File: src/rtl/snn_sim_sequencer.sv
// snn_sim_sequencer: run controller between the AXI config registers and the SNN core.
//   On start it resets the network, then runs sim_time timesteps. Each step strobes step_en,
//   waits for step_done, adds out_spikes into saturating per-output counters, then settles.
// Ports:
//   S_AXI_ACLK, Local_Reset (async, active-high)
//   start, clr_counters, sim_time        : control from the config register block
//   step_done, out_spikes                : completion handshake and spike vector from the core
//   step_en, network_reset               : 1-cycle strobes to the core
//   busy, network_done, timestep         : run status back to the config registers
//   spike_counter_out[NUM_OUTPUTS-1:0]   : 32-bit spike totals, one per output neuron
// Latency: start at cycle N -> network_reset at N+1 -> first step_en at N+2. All outputs registered.
// Backpressure: none; the core paces the run through step_done, and step_done outside WAIT is dropped.
module snn_sim_sequencer #(
  parameter int NUM_OUTPUTS   = 1,
  parameter int SETTLE_CYCLES = 4
) (
  input  logic                   S_AXI_ACLK,
  input  logic                   Local_Reset,
  input  logic                   start,
  input  logic                   clr_counters,
  input  logic [31:0]            sim_time,
  input  logic                   step_done,
  input  logic [NUM_OUTPUTS-1:0] out_spikes,
  output logic                   step_en,
  output logic                   network_reset,
  output logic                   busy,
  output logic                   network_done,
  output logic [31:0]            timestep,
  output logic [31:0]            spike_counter_out [NUM_OUTPUTS-1:0]
);

  localparam logic [2:0] S_IDLE   = 3'd0;
  localparam logic [2:0] S_CLEAR  = 3'd1;
  localparam logic [2:0] S_STEP   = 3'd2;
  localparam logic [2:0] S_WAIT   = 3'd3;
  localparam logic [2:0] S_SETTLE = 3'd4;
  localparam logic [2:0] S_DONE   = 3'd5;

  // The down-counter is loaded with N-1 so SETTLE occupies exactly N cycles.
  localparam logic [7:0] SETTLE_LOAD = (SETTLE_CYCLES > 0) ? 8'(SETTLE_CYCLES - 1) : 8'd0;

  logic [2:0]                   r_state;
  logic [31:0]                  r_sim_len;
  logic [31:0]                  r_timestep;
  logic [7:0]                   r_settle_cnt;
  logic                         r_step_en;
  logic                         r_network_reset;
  logic                         r_busy;
  logic                         r_network_done;
  logic [NUM_OUTPUTS-1:0][31:0] r_cnt;

  logic [NUM_OUTPUTS-1:0][31:0] w_cnt_next;
  logic [31:0]                  w_ts_next;
  logic                         w_last_step;

  assign w_ts_next   = r_timestep + 32'd1;
  // sim_len is never 0 here (CLEAR diverts that case), so this terminates before timestep wraps.
  assign w_last_step = (w_ts_next == r_sim_len);

  // Saturating increment per spiking output.
  always_comb begin
    w_cnt_next = r_cnt;
    for (int i = 0; i < NUM_OUTPUTS; i++) begin
      if (out_spikes[i] && (r_cnt[i] != 32'hFFFF_FFFF)) begin
        w_cnt_next[i] = r_cnt[i] + 32'd1;
      end
    end
  end

  always_ff @(posedge S_AXI_ACLK or posedge Local_Reset) begin
    if (Local_Reset) begin
      r_state         <= S_IDLE;
      r_sim_len       <= '0;
      r_timestep      <= '0;
      r_settle_cnt    <= '0;
      r_step_en       <= 1'b0;
      r_network_reset <= 1'b0;
      r_busy          <= 1'b0;
      r_network_done  <= 1'b0;
      r_cnt           <= '0;
    end else begin
      // Strobes default low; they are raised only on entry to CLEAR/STEP.
      r_step_en       <= 1'b0;
      r_network_reset <= 1'b0;
      case (r_state)
        S_IDLE: begin
          if (start) begin
            r_sim_len       <= sim_time;
            r_cnt           <= '0;
            r_timestep      <= '0;
            r_network_done  <= 1'b0;
            r_network_reset <= 1'b1;
            r_busy          <= 1'b1;
            r_state         <= S_CLEAR;
          end else if (clr_counters) begin
            r_cnt          <= '0;
            r_timestep     <= '0;
            r_network_done <= 1'b0;
          end
        end
        S_CLEAR: begin
          if (r_sim_len == 32'd0) begin
            r_network_done <= 1'b1;
            r_state        <= S_DONE;
          end else begin
            r_step_en <= 1'b1;
            r_state   <= S_STEP;
          end
        end
        S_STEP: begin
          r_state <= S_WAIT;
        end
        S_WAIT: begin
          if (step_done) begin
            r_cnt      <= w_cnt_next;
            r_timestep <= w_ts_next;
            if (w_last_step) begin
              r_network_done <= 1'b1;
              r_state        <= S_DONE;
            end else if (SETTLE_CYCLES == 0) begin
              r_step_en <= 1'b1;
              r_state   <= S_STEP;
            end else begin
              r_settle_cnt <= SETTLE_LOAD;
              r_state      <= S_SETTLE;
            end
          end
        end
        S_SETTLE: begin
          if (r_settle_cnt == 8'd0) begin
            r_step_en <= 1'b1;
            r_state   <= S_STEP;
          end else begin
            r_settle_cnt <= r_settle_cnt - 8'd1;
          end
        end
        S_DONE: begin
          r_busy  <= 1'b0;
          r_state <= S_IDLE;
        end
        default: begin
          r_busy  <= 1'b0;
          r_state <= S_IDLE;
        end
      endcase
    end
  end

  assign step_en       = r_step_en;
  assign network_reset = r_network_reset;
  assign busy          = r_busy;
  assign network_done  = r_network_done;
  assign timestep      = r_timestep;

  for (genvar g = 0; g < NUM_OUTPUTS; g++) begin : g_cnt_out
    assign spike_counter_out[g] = r_cnt[g];
  end

endmodule

File: config.mk
export PLATFORM = ihp-sg13g2
export DESIGN_NAME = snn_sim_sequencer
export DESIGN_NICKNAME = d
export VERILOG_FILES = /design/src/rtl/snn_sim_sequencer.sv
export SDC_FILE = /design/constraint.sdc
export NUM_CORES = 1
export LEC_CHECK = 0
export BUFFER_PORTS_ARGS = -buffer_cell sg13g2_buf_2
export CAP_MARGIN = 20
export CORE_MARGIN = 22
export CORE_UTILIZATION = 58
export CTS_CLUSTER_DIAMETER = 50
export DETAILED_ROUTE_END_ITERATION = 6
export PLACE_DENSITY_LB_ADDON = 0.3
export SYNTH_ARGS = -nofsm -noshare
export SYNTH_HDL_FRONTEND = slang
export SYNTH_SLANG_ARGS = --single-unit
File: constraint.sdc
create_clock -name S_AXI_ACLK -period 2.82 [get_ports S_AXI_ACLK]
set_input_delay 0.141 -clock S_AXI_ACLK [delete_from_list [all_inputs] [get_ports S_AXI_ACLK]]
set_output_delay 0.141 -clock S_AXI_ACLK [all_outputs]
set_load 0.005 [all_outputs]
* Yosys cells after proc, flatten, opt, wreduce, memory -nomap -nowiden
Cells that the tools add are included.
Storage, ports and cells: register bits after elaboration 111, latch bits 0, memory bits (writable) 0, bits in read-only memories 0, output and inout bits 68, memories 0
Cells by class: add/subtract/negate cells 3, multipliers 0, div/mod/pow operators 0, order comparisons 0, eq/ne operators 15, shift operators 0, mux-type cells 30, bitwise operators 1, reductions and logical operators 15
Operators by type and width (number):
- $mux 32 | 5
- $pmux 32 s2 | 2
- $add 32x1->32 const B | 2
- $eq 32x32->1 | 1
- $logic_not 32->1 | 1
- $ne 32x32->1 const B | 1
- $mux 8 | 3
- $ne 2x2->1 const B | 8
- $pmux 8 s2 | 1
- $pmux 3 s5 | 1
- $mux 3 | 4
- $mux 1 | 11
- $logic_not 8->1 | 1
- $reduce_and 4->1 | 2
- $sub 8x1->8 const B | 1
- $eq 3x2->1 const B | 2
- $reduce_and 3->1 | 2
- $reduce_and 5->1 | 1
- $pmux 1 s2 | 2
- $reduce_and 2->1 | 2
- $reduce_bool 2->1 | 2
- $reduce_or 4->1 | 1
- $eq 3x1->1 const B | 1
- $eq 3x3->1 const B | 1
- 6 further kinds | 6

* Longest topological paths before layout
Gate-level depths: netlist (run 1).
word-level depth 5, depth in mapped cells 12, gate-level depth less buffers 8

* Worst setup path before layout (run 1)
OpenSTA, ideal clock, no wires.
kind reg2reg, start point register r_timestep[11], in the netlist timestep[11], end point register r_settle_cnt[1], arrival time 1.644 ns, slack 1.054 ns, stages on the path, launching flop included 12, path buffers 3, cells stage by stage dfrbpq_1 buf_4 and4_1 buf_1 nand2_2 nor4_2 mux2_1 a221oi_1 and4_1 buf_8 a221oi_1 mux2_1
Between the ends: cells in the longest elaborated chain, start to end 4
Ends and longest elaborated chain:
- from (decl) | RTL line 44 | logic [31:0] r_timestep;
- from (signal assigned) | RTL line 116 | r_timestep <= w_ts_next;
- $add 32x1->32 | RTL line 56 | assign w_ts_next = r_timestep + 32'd1;
- $eq 32x32->1 | RTL line 58 | assign w_last_step = (w_ts_next == r_sim_len);
- $ne 2x2->1 (no line)
- $reduce_and 4->1 (no line)
- to (signal assigned) | RTL line 134 | r_settle_cnt <= r_settle_cnt - 8'd1;
- to (decl) | RTL line 45 | logic [7:0] r_settle_cnt;
No other way between the ends. A chain may end at the register's enable or synchronous reset.

* Worst setup path after layout (run 1)
start point register r_timestep[18], in the netlist timestep[18], end point register r_settle_cnt[1]
The elaborated chain is that of the path after synthesis.

==> results of run 1 <==
-- state kept, by name (all words and copies together) (netlist names) --
name and cells:
r_state 3, network_reset 1, network_done 1, timestep 32, step_en 1, busy 1
spike_counter_out 32, r_sim_len 32, r_settle_cnt 8
-- routing by layer --
metal   part of all wire [%]  routed length (µm)  vias up
Metal1                     -                   -     3010
Metal2                    50               13200     2876
Metal3                    44               11700      254
Metal4                   5.4                1440       12
Metal5                  0.24                  64        -
-- cells by family (layout without fill, tap and decap cells) --
| group | count (synthesis) | after routing | share of synthesized area [%] |
|---|---|---|---|
| mux | 40 | 40 | 6.03 |
| xor+xnor | 37 | 37 | 4.47 |
| flops | 111 | 111 | 45.2 |
| compound gates | 167 | 167 | 13.4 |
| buf+inv | 83 | 209 | 5.97 |
| simple gates | 317 | 317 | 24.9 |
-- path summary, 6_finish.rpt --
path | start | slack, ns | to
max in group asynchronous | Local_Reset | 1.83 | r_sim_len[0]
min | sim_time[7] | 0.03 | r_sim_len[7]
min reg2reg | r_settle_cnt[7] | 0.29 | r_settle_cnt[6]
min in group asynchronous | Local_Reset | 0.39 | spike_counter_out[20]
max | timestep[18] | 0.60 | r_settle_cnt[1]
max reg2reg | timestep[18] | 0.60 | r_settle_cnt[1]
-- where the power goes --
part	total (W)	internal (W)	switching (W)
logic	0.00121	0.000549	0.000658
registers	0.00284	0.00260	0.000238
clock network	0.00128	0.000850	0.000434
-- cell type report --
class,instances,area (µm²),share of cell area (%)
clock inverter,1,5.44,0.0401
sequential,111,5440,40.0
timing repair buffer,162,1370,10.1
clock buffer,17,749,5.51
inverter,29,158,1.16
multi-input combinational,561,5870,43.2
-- through the flow --
step                      hold slack [ns]  utilization (%)
final                              0.0302             67.7
after global routing              0.00312             67.7
after CTS                          0.0131             67.7
after detailed placement            0.299             63.9
after global placement              0.276             63.9
after floorplan                     0.267                -
-- placed cells by master (no fill, tap or decap), drive strengths merged, types with 12 or more instances in the layout --
master	n
a21oi	41
and2	30
and4	12
buf	179
dfrbpq	111
inv	30
mux2	40
nand2	52
nand2b	16
nand3	38
nand4	25
nor2	66
nor3	20
nor4	25
o21ai	99
xnor2	25
xor2	12
-- worst max-delay path: cells and delay by family, from the launching register on --
family / cells / cell delay, ns
mux: 1 / 0.16
flops: 1 / 0.27
simple gates: 6 / 1.47
compound gates: 1 / 0.19
==> results.json, run 1 <==
{
  "dp.cells": 863,
  "critPathMaxStageDelay_ns": 0.30,
  "fin_skew_ns": 0.0137,
  "yosys.area.top_type": "dfrbpq_1",
  "clkSinkCount": 111,
  "cts_resized": 0,
  "clk_pin_slew_ns": 0.03,
  "yosysSeqAreaShare_pct": 45.2,
  "antenna_found_initial": 0,
  "die_w_um": 188,
  "drv_fanout": 1,
  "pin_count": 106,
  "use_metal4_pct": 0.201,
  "start_util_pct": 59.9,
  "n_antenna_cell": 0,
  "place_ws_ns": 0.702,
  "num_vias": 6152,
  "cts_buffers": 17,
  "place.gp.congestion": 0.538,
  "vias_per_cell": 6.98,
  "synth-seq-cells": 111,
  "setup_viol": 0,
  "portBuffers": 105,
  "avgSynthCellArea_um2": 15.9,
  "maxCapViolCount": 0,
  "ctsLongestPathBuffers": 2,
  "synth_most_common_cell": "dfrbpq_1",
  "max_freq_mhz": 450,
  "synth_nets": 793,
  "hold_viol": 0,
  "critPathMaxFanout": 8,
  "yosys_warnings": 1,
  "rsz0062_at_grt": "no",
  "fin_crit_ns": 2.22,
  "placed_area_um2": 12800,
  "drt-total-wl_um": 26400,
  "grt-ovfl-total": 0,
  "violations": "max-fanout violations",
  "core_area_um2": 20100,
  "grt_max_degree": 17,
  "rows": 37,
  "gr-usage-metal2_pct": 25.0,
  "grt_pass1_vias": 5918,
  "holdPathStages": 2,
  "cts-root-buf": "buf_8",
  "gr-usage-metal3_pct": 15.4,
  "drtPass1Iterations": 6,
  "drc": 0,
  "synth.distinct_cells": 35,
  "yosys_most_used_dff": "dfrbpq_1",
  "outcome": "finished with violations",
  "max-vdd-ir-drop_uv": 5440,
  "netlist.area_leader.share_pct": 45.2,
  "clkLatencyLatePin_ns": 0.31,
  "synthTopCellsByArea": "dfrbpq_1, o21ai_1, mux2_1",
  "synthTopCellsByCount": "dfrbpq_1, o21ai_1, nor2_1, nand2_1",
  "netlist_area_um2": 12000,
  "timing.final.crit_share_pct": 78.8,
  "path_cells": "and4_1 -> nand4_1 -> nor3_2 -> or3_1 -> nand4_1 -> and4_1 -> a221oi_1 -> mux2_1",
  "cp-end-kind": "flop",
  "final_cells": 881,
  "worst_slew_pin_slew_ns": 0.483,
  "cts_tree": "built",
  "maxSlewViolCount": 0,
  "power_density_nw_per_um2": 393,
  "postLayoutSetupSlackWorst_ns": 0.599,
  "hold_path.class": "input port to flop",
  "crit_slowest_cell": "and4_1",
  "cts_hold_buf": 0,
  "power_leakage_nw": 491,
  "postCtsSetupBuffers": 0,
  "total_power_w": 0.00533,
  "final.fill_count": 958,
  "path_class": "flop to flop",
  "area_growth_pct": 13.0,
  "ant_nets": 0,
  "grt_pass1_wl_um": 40700,
  "cts_htree_levels": 4,
  "num_tap_cells": 0,
  "finalSetupTns_ns": 0,
  "crit_path_start_kind": "flop",
  "reg2regPathDepth": 8,
  "place_hpwl_um": 20700,
  "max_slew_margin_pct": 80.7,
  "wl_per_cell_um": 30.0,
  "die_area_um2": 35300,
  "required_ns": 2.99,
  "cp.arrival_ns": 2.39,
  "postSynthCellCount": 755,
  "drive_gt1_share_pct": 15.3,
  "final_area_um2": 13600,
  "die_height_um": 188,
  "grt-busiest-layer": "Metal2",
  "nets": 920,
  "drtIter0Drc": 493,
  "track_usage_pct": 9.86
}
Note: power is estimated with default switching activity, not from simulation.
==> inputs of run 2 (changes only) <==
Clock period 2.82 ns to 2.28 ns, I/O delays scaled along.
==> run 2 against run 1 <==
Net effect:
- the run still ends with max-fanout violations unresolved
- final cell count up 3.6%
- final area up 3.7%
- sequential power up 24%
- clock power up 24%
- critical path type unchanged
==> results.json, run 2 (same netlist as run 1, synthesis figures left out) <==
{
  "outcome": "finished with violations",
  "violations": "max-fanout violations",
  "required_ns": 2.45,
  "layout_common_cells": "dfrbpq_1, buf_2, o21ai_1, nor2_1, buf_1",
  "maxSlewViolCount": 0,
  "worst_slew_pin_slew_ns": 0.378,
  "die_area_um2": 35300,
  "max_freq_mhz": 477,
  "rows": 37,
  "cp-end-kind": "flop",
  "drive_gt1_share_pct": 15.7,
  "dp.cells": 869,
  "ctsLongestPathBuffers": 2,
  "grt_max_degree": 17,
  "finalSetupTns_ns": 0,
  "max_slew_margin_pct": 84.9,
  "die_height_um": 188,
  "start_util_pct": 59.9,
  "cts-root-buf": "buf_8",
  "grt_pass1_wl_um": 41000,
  "place_hpwl_um": 20700,
  "drtIter0Drc": 461,
  "crit_path_start_kind": "flop",
  "cts_tree": "built",
  "n_antenna_cell": 0,
  "vias_per_cell": 6.74,
  "maxCapViolCount": 0,
  "portBuffers": 105,
  "track_usage_pct": 9.92,
  "core_area_um2": 20100,
  "nets": 952,
  "setup_viol": 0,
  "ant_nets": 0,
  "path_class": "flop to flop",
  "drc": 0,
  "num_tap_cells": 0,
  "power_leakage_nw": 472,
  "area_growth_pct": 17.1,
  "hold_path.class": "input port to flop",
  "cts_buffers": 17,
  "wl_per_cell_um": 29.2,
  "grt-ovfl-total": 0,
  "drtPass1Iterations": 4,
  "rsz0062_at_grt": "no",
  "clk_pin_slew_ns": 0.03,
  "critPathMaxFanout": 8,
  "pin_count": 106,
  "drt-total-wl_um": 26600,
  "antenna_found_initial": 0,
  "final_cells": 913,
  "postCtsSetupBuffers": 0,
  "num_vias": 6150,
  "cts_htree_levels": 4,
  "place.gp.congestion": 0.538,
  "dr_wl_metal4_um": 1180,
  "total_power_w": 0.00664,
  "wl_metal3_um": 11900,
  "fin_skew_ns": 0.0128,
  "cp.arrival_ns": 2.27,
  "timing.final.crit_share_pct": 91.9,
  "die_w_um": 188,
  "hold_viol": 0,
  "fin_crit_ns": 2.10,
  "power_density_nw_per_um2": 472,
  "clkLatencyLatePin_ns": 0.30,
  "drv_fanout": 1,
  "max-vdd-ir-drop_uv": 10200,
  "metal2_length_um": 13500,
  "grt_pass1_vias": 6019,
  "clkSinkCount": 111
}
==> run 2: cell types whose count changed in the layout (fill, tap and decap cells not counted), sizes merged <==
cell,before,now
dlygate4sd3,0,26
buf,179,185
==> run 2: metal layers <==
| layer | global-route usage [%] | share of wire [%] |
|---|---|---|
| Metal5 | 0 | 0 |
| Metal2 | 25.1 | 51 |
| Metal3 | 15.6 | 45 |
| Metal4 | 0.163 | 4.4 |
==> run 2: per-stage QoR <==
stage | hold WS [ns] | cell area (µm²) | util [%] | worst slack, ns
global placement | 0.275 | 12900 | 64.2 | 0.333
global route | 0.00161 | 14100 | 70.2 | 0.0141
CTS | 0.000151 | 14000 | 69.5 | 0.179
finish | 0.0182 | 14100 | 70.2 | 0.185
detailed placement | 0.295 | 12900 | 64.2 | 0.216
floorplan | 0.244 | 12000 | - | 0.0529
==> run 2: layout make-up <==
| class | count | area, µm² |
|---|---|---|
| clock buffers | 17 | 749 |
| clock inverters | 1 | 5.44 |
| fillers | 912 | 5990 |
| inverters | 29 | 158 |
| multi-input cells | 561 | 5880 |
| flip-flops and latches | 111 | 5440 |
| repair buffers | 194 | 1850 |
==> run 2: worst paths after layout <==
kind	slack, ns	cells past startpoint	endpoint	startpoint
min in group asynchronous	0.15	2	r_sim_len[15]	Local_Reset
min	0.02	2	r_sim_len[16]	sim_time[16]
max	0.18	8	r_settle_cnt[1]	timestep[18]
min reg2reg	0.31	2	spike_counter_out[31]	spike_counter_out[31]
max in group asynchronous	1.39	5	timestep[2]	Local_Reset
max reg2reg	0.18	8	r_settle_cnt[1]	timestep[18]
==> run 2: power breakdown <==
| group | internal (W) | switching, W |
|---|---|---|
| sequential | 0.00322 | 0.000290 |
| clock | 0.00105 | 0.000541 |
| combinational | 0.000711 | 0.000829 |
| total | 0.00498 | 0.00166 |
==> run 2: what timing repair did <==
action / in CTS / in global routing
gates resized for setup: 0 / 1
hold buffers: 19 / 7
endpoints found under the setup margin: 0 / 6
hold endpoints to repair: 19 / 7
==> run 2: worst max-delay path: stages, from the launching register on <==
cell and delay, ns:
dfrbpq_1 0.28, and4_1 0.31, nand4_1 0.26, nor4_2 0.31
or3_1 0.18, nand4_1 0.15, and4_1 0.19, a221oi_1 0.15
mux2_1 0.13
==> inputs of run 3 (changes only) <==
Settings changed: CORE_UTILIZATION 58 to 62, CTS_BUF_LIST set to sg13g2_buf_8 sg13g2_buf_16.
Clock period 2.28 ns to 2.55 ns, I/O delays scaled along.
==> run 3 against run 2 <==
Net effect:
- routed wire length rose by 1.3%
- register-to-register slack improved by 0.19 ns
- the run still ends with max-fanout violations unresolved
- critical path depth did not move
- final area fell by 1.8%
- highest routed layer is now Metal5
- final cell count fell by 1.9%
- critical endpoint is now r_state[0]
==> results.json, run 3 (same netlist as run 1, synthesis figures left out) <==
{
  "final_common_cell": "dfrbpq_1",
  "hold_path.class": "input port to flop",
  "dp.cells": 864,
  "core_area_um2": 18900,
  "pin_count": 106,
  "cts_resized": 0,
  "hold_viol": 0,
  "grt_max_degree": 17,
  "num_tap_cells": 0,
  "drt-total-wl_um": 27000,
  "holdPathStages": 2,
  "cts_hold_buf": 12,
  "grt_pass1_vias": 5889,
  "multi_input_area_um2": 5870,
  "seqCellArea_um2": 5440,
  "postCtsSetupBuffers": 0,
  "worst_slew_pin_slew_ns": 0.415,
  "rsz0062_at_grt": "no",
  "clkLatencyLatePin_ns": 0.30,
  "crit_path_start_kind": "flop",
  "power_leakage_nw": 416,
  "track_usage_pct": 10.6,
  "clkSinkCount": 111,
  "cp-end-kind": "flop",
  "vias_per_cell": 6.96,
  "cts_tree": "built",
  "grt-ovfl-total": 0,
  "violations": "max-fanout violations",
  "wl_metal3_um": 11700,
  "antenna_found_initial": 0,
  "die_height_um": 183,
  "critPathMaxFanout": 8,
  "setup_viol": 0,
  "drv_fanout": 1,
  "fin_crit_ns": 2.17,
  "cp.arrival_ns": 2.33,
  "cts_htree_levels": 4,
  "drive_gt1_share_pct": 15.4,
  "num_vias": 6238,
  "power_density_nw_per_um2": 430,
  "maxCapViolCount": 0,
  "start_util_pct": 63.5,
  "place.gp.congestion": 0.526,
  "max-vdd-ir-drop_uv": 6070,
  "ant_nets": 0,
  "dr_wl_metal4_um": 1510,
  "wl_per_cell_um": 30.1,
  "grt_pass1_wl_um": 41000,
  "clk_pin_slew_ns": 0.03,
  "cts-root-buf": "buf_8",
  "metal2_length_um": 13700,
  "hold_path.startpoint": "sim_time[8]",
  "reg2regPathDepth": 8,
  "drtPass1Iterations": 4,
  "max_freq_mhz": 460,
  "area_growth_pct": 15.0,
  "outcome": "finished with violations",
  "r2r_end": "r_state[0]",
  "nets": 935,
  "r2r-start": "timestep[2]",
  "path_class": "flop to flop",
  "rows": 36,
  "max_slew_margin_pct": 83.5,
  "fin_skew_ns": 0.00500,
  "layout_common_cells": "dfrbpq_1, buf_2, o21ai_1, nor2_1, buf_1",
  "timing.final.crit_share_pct": 85.2,
  "r2r_slack_ns": 0.38,
  "cts_buffers": 17,
  "hold_end": "r_sim_len[8]",
  "drc": 0,
  "die_w_um": 183,
  "n_antenna_cell": 0,
  "finalSetupTns_ns": 0,
  "final.fill_count": 813,
  "place_hpwl_um": 20700,
  "drtIter0Drc": 485,
  "die_area_um2": 33600,
  "maxSlewViolCount": 0,
  "final_cells": 896,
  "portBuffers": 105,
  "required_ns": 2.71,
  "ctsLongestPathBuffers": 2
}
## run 3: changes by cell type in the layout (fill, tap and decap cells not counted)
cell and change:
dlygate4sd3_1 -12, buf_1 -1, nor4_1 +1, nor4_2 -1, buf_2 -4
## run 3: stage by stage
stage	setup WS (ns)	total power [W]	cell area (µm²)	hold slack [ns]	utilization, %
2_1_floorplan	0.309	0.00407	12000	0.258	-
3_3_place_gp	0.543	0.00442	12900	0.277	67.8
3_5_place_dp	0.399	0.00448	12900	0.300	67.8
4_1_cts	0.365	0.00594	13800	0.000186	72.9
5_1_grt	0.231	0.00617	13800	0.00247	73.0
6_report	0.377	0.00595	13800	0.0221	73.0
## run 3: power breakdown
| group | internal, W | switching, W | total (W) |
|---|---|---|---|
| sequential | 0.00288 | 0.000260 | 0.00314 |
| clock | 0.000940 | 0.000485 | 0.00143 |
| combinational | 0.000621 | 0.000761 | 0.00138 |
## run 3: final cells by class
class | count | area share, %
multi-input combinational | 561 | 42.4
timing repair buffer | 177 | 11.7
clock inverter | 1 | 0.0393
sequential | 111 | 39.3
inverter | 29 | 1.14
clock buffer | 17 | 5.42
## run 3: how the worst max path moves through the flow
stage	from	endpoint	cells past startpoint
final	timestep[2]	r_state[0]	8
after detailed placement	timestep[2]	r_state[0]	8
after CTS	timestep[2]	r_state[0]	8
after global routing	timestep[9]	r_state[0]	9
after floorplan	Local_Reset	busy	1
after global placement	timestep[4]	r_state[0]	9
## run 3: per-layer routing
layer	global-route usage, %	part of all wire, %
Metal2	27.2	51
Metal3	16.2	44
Metal4	0.269	5.6
Metal5	0	0.16
## run 3: worst max-delay path, stage by stage (launching register included)
cell and delay [ns]:
dfrbpq_1 0.23, and3_1 0.22, nand2_1 0.28, nor4_1 0.30, mux2_1 0.24, nor4_1 0.20
and4_1 0.18, nand4_1 0.20, a221oi_1 0.16
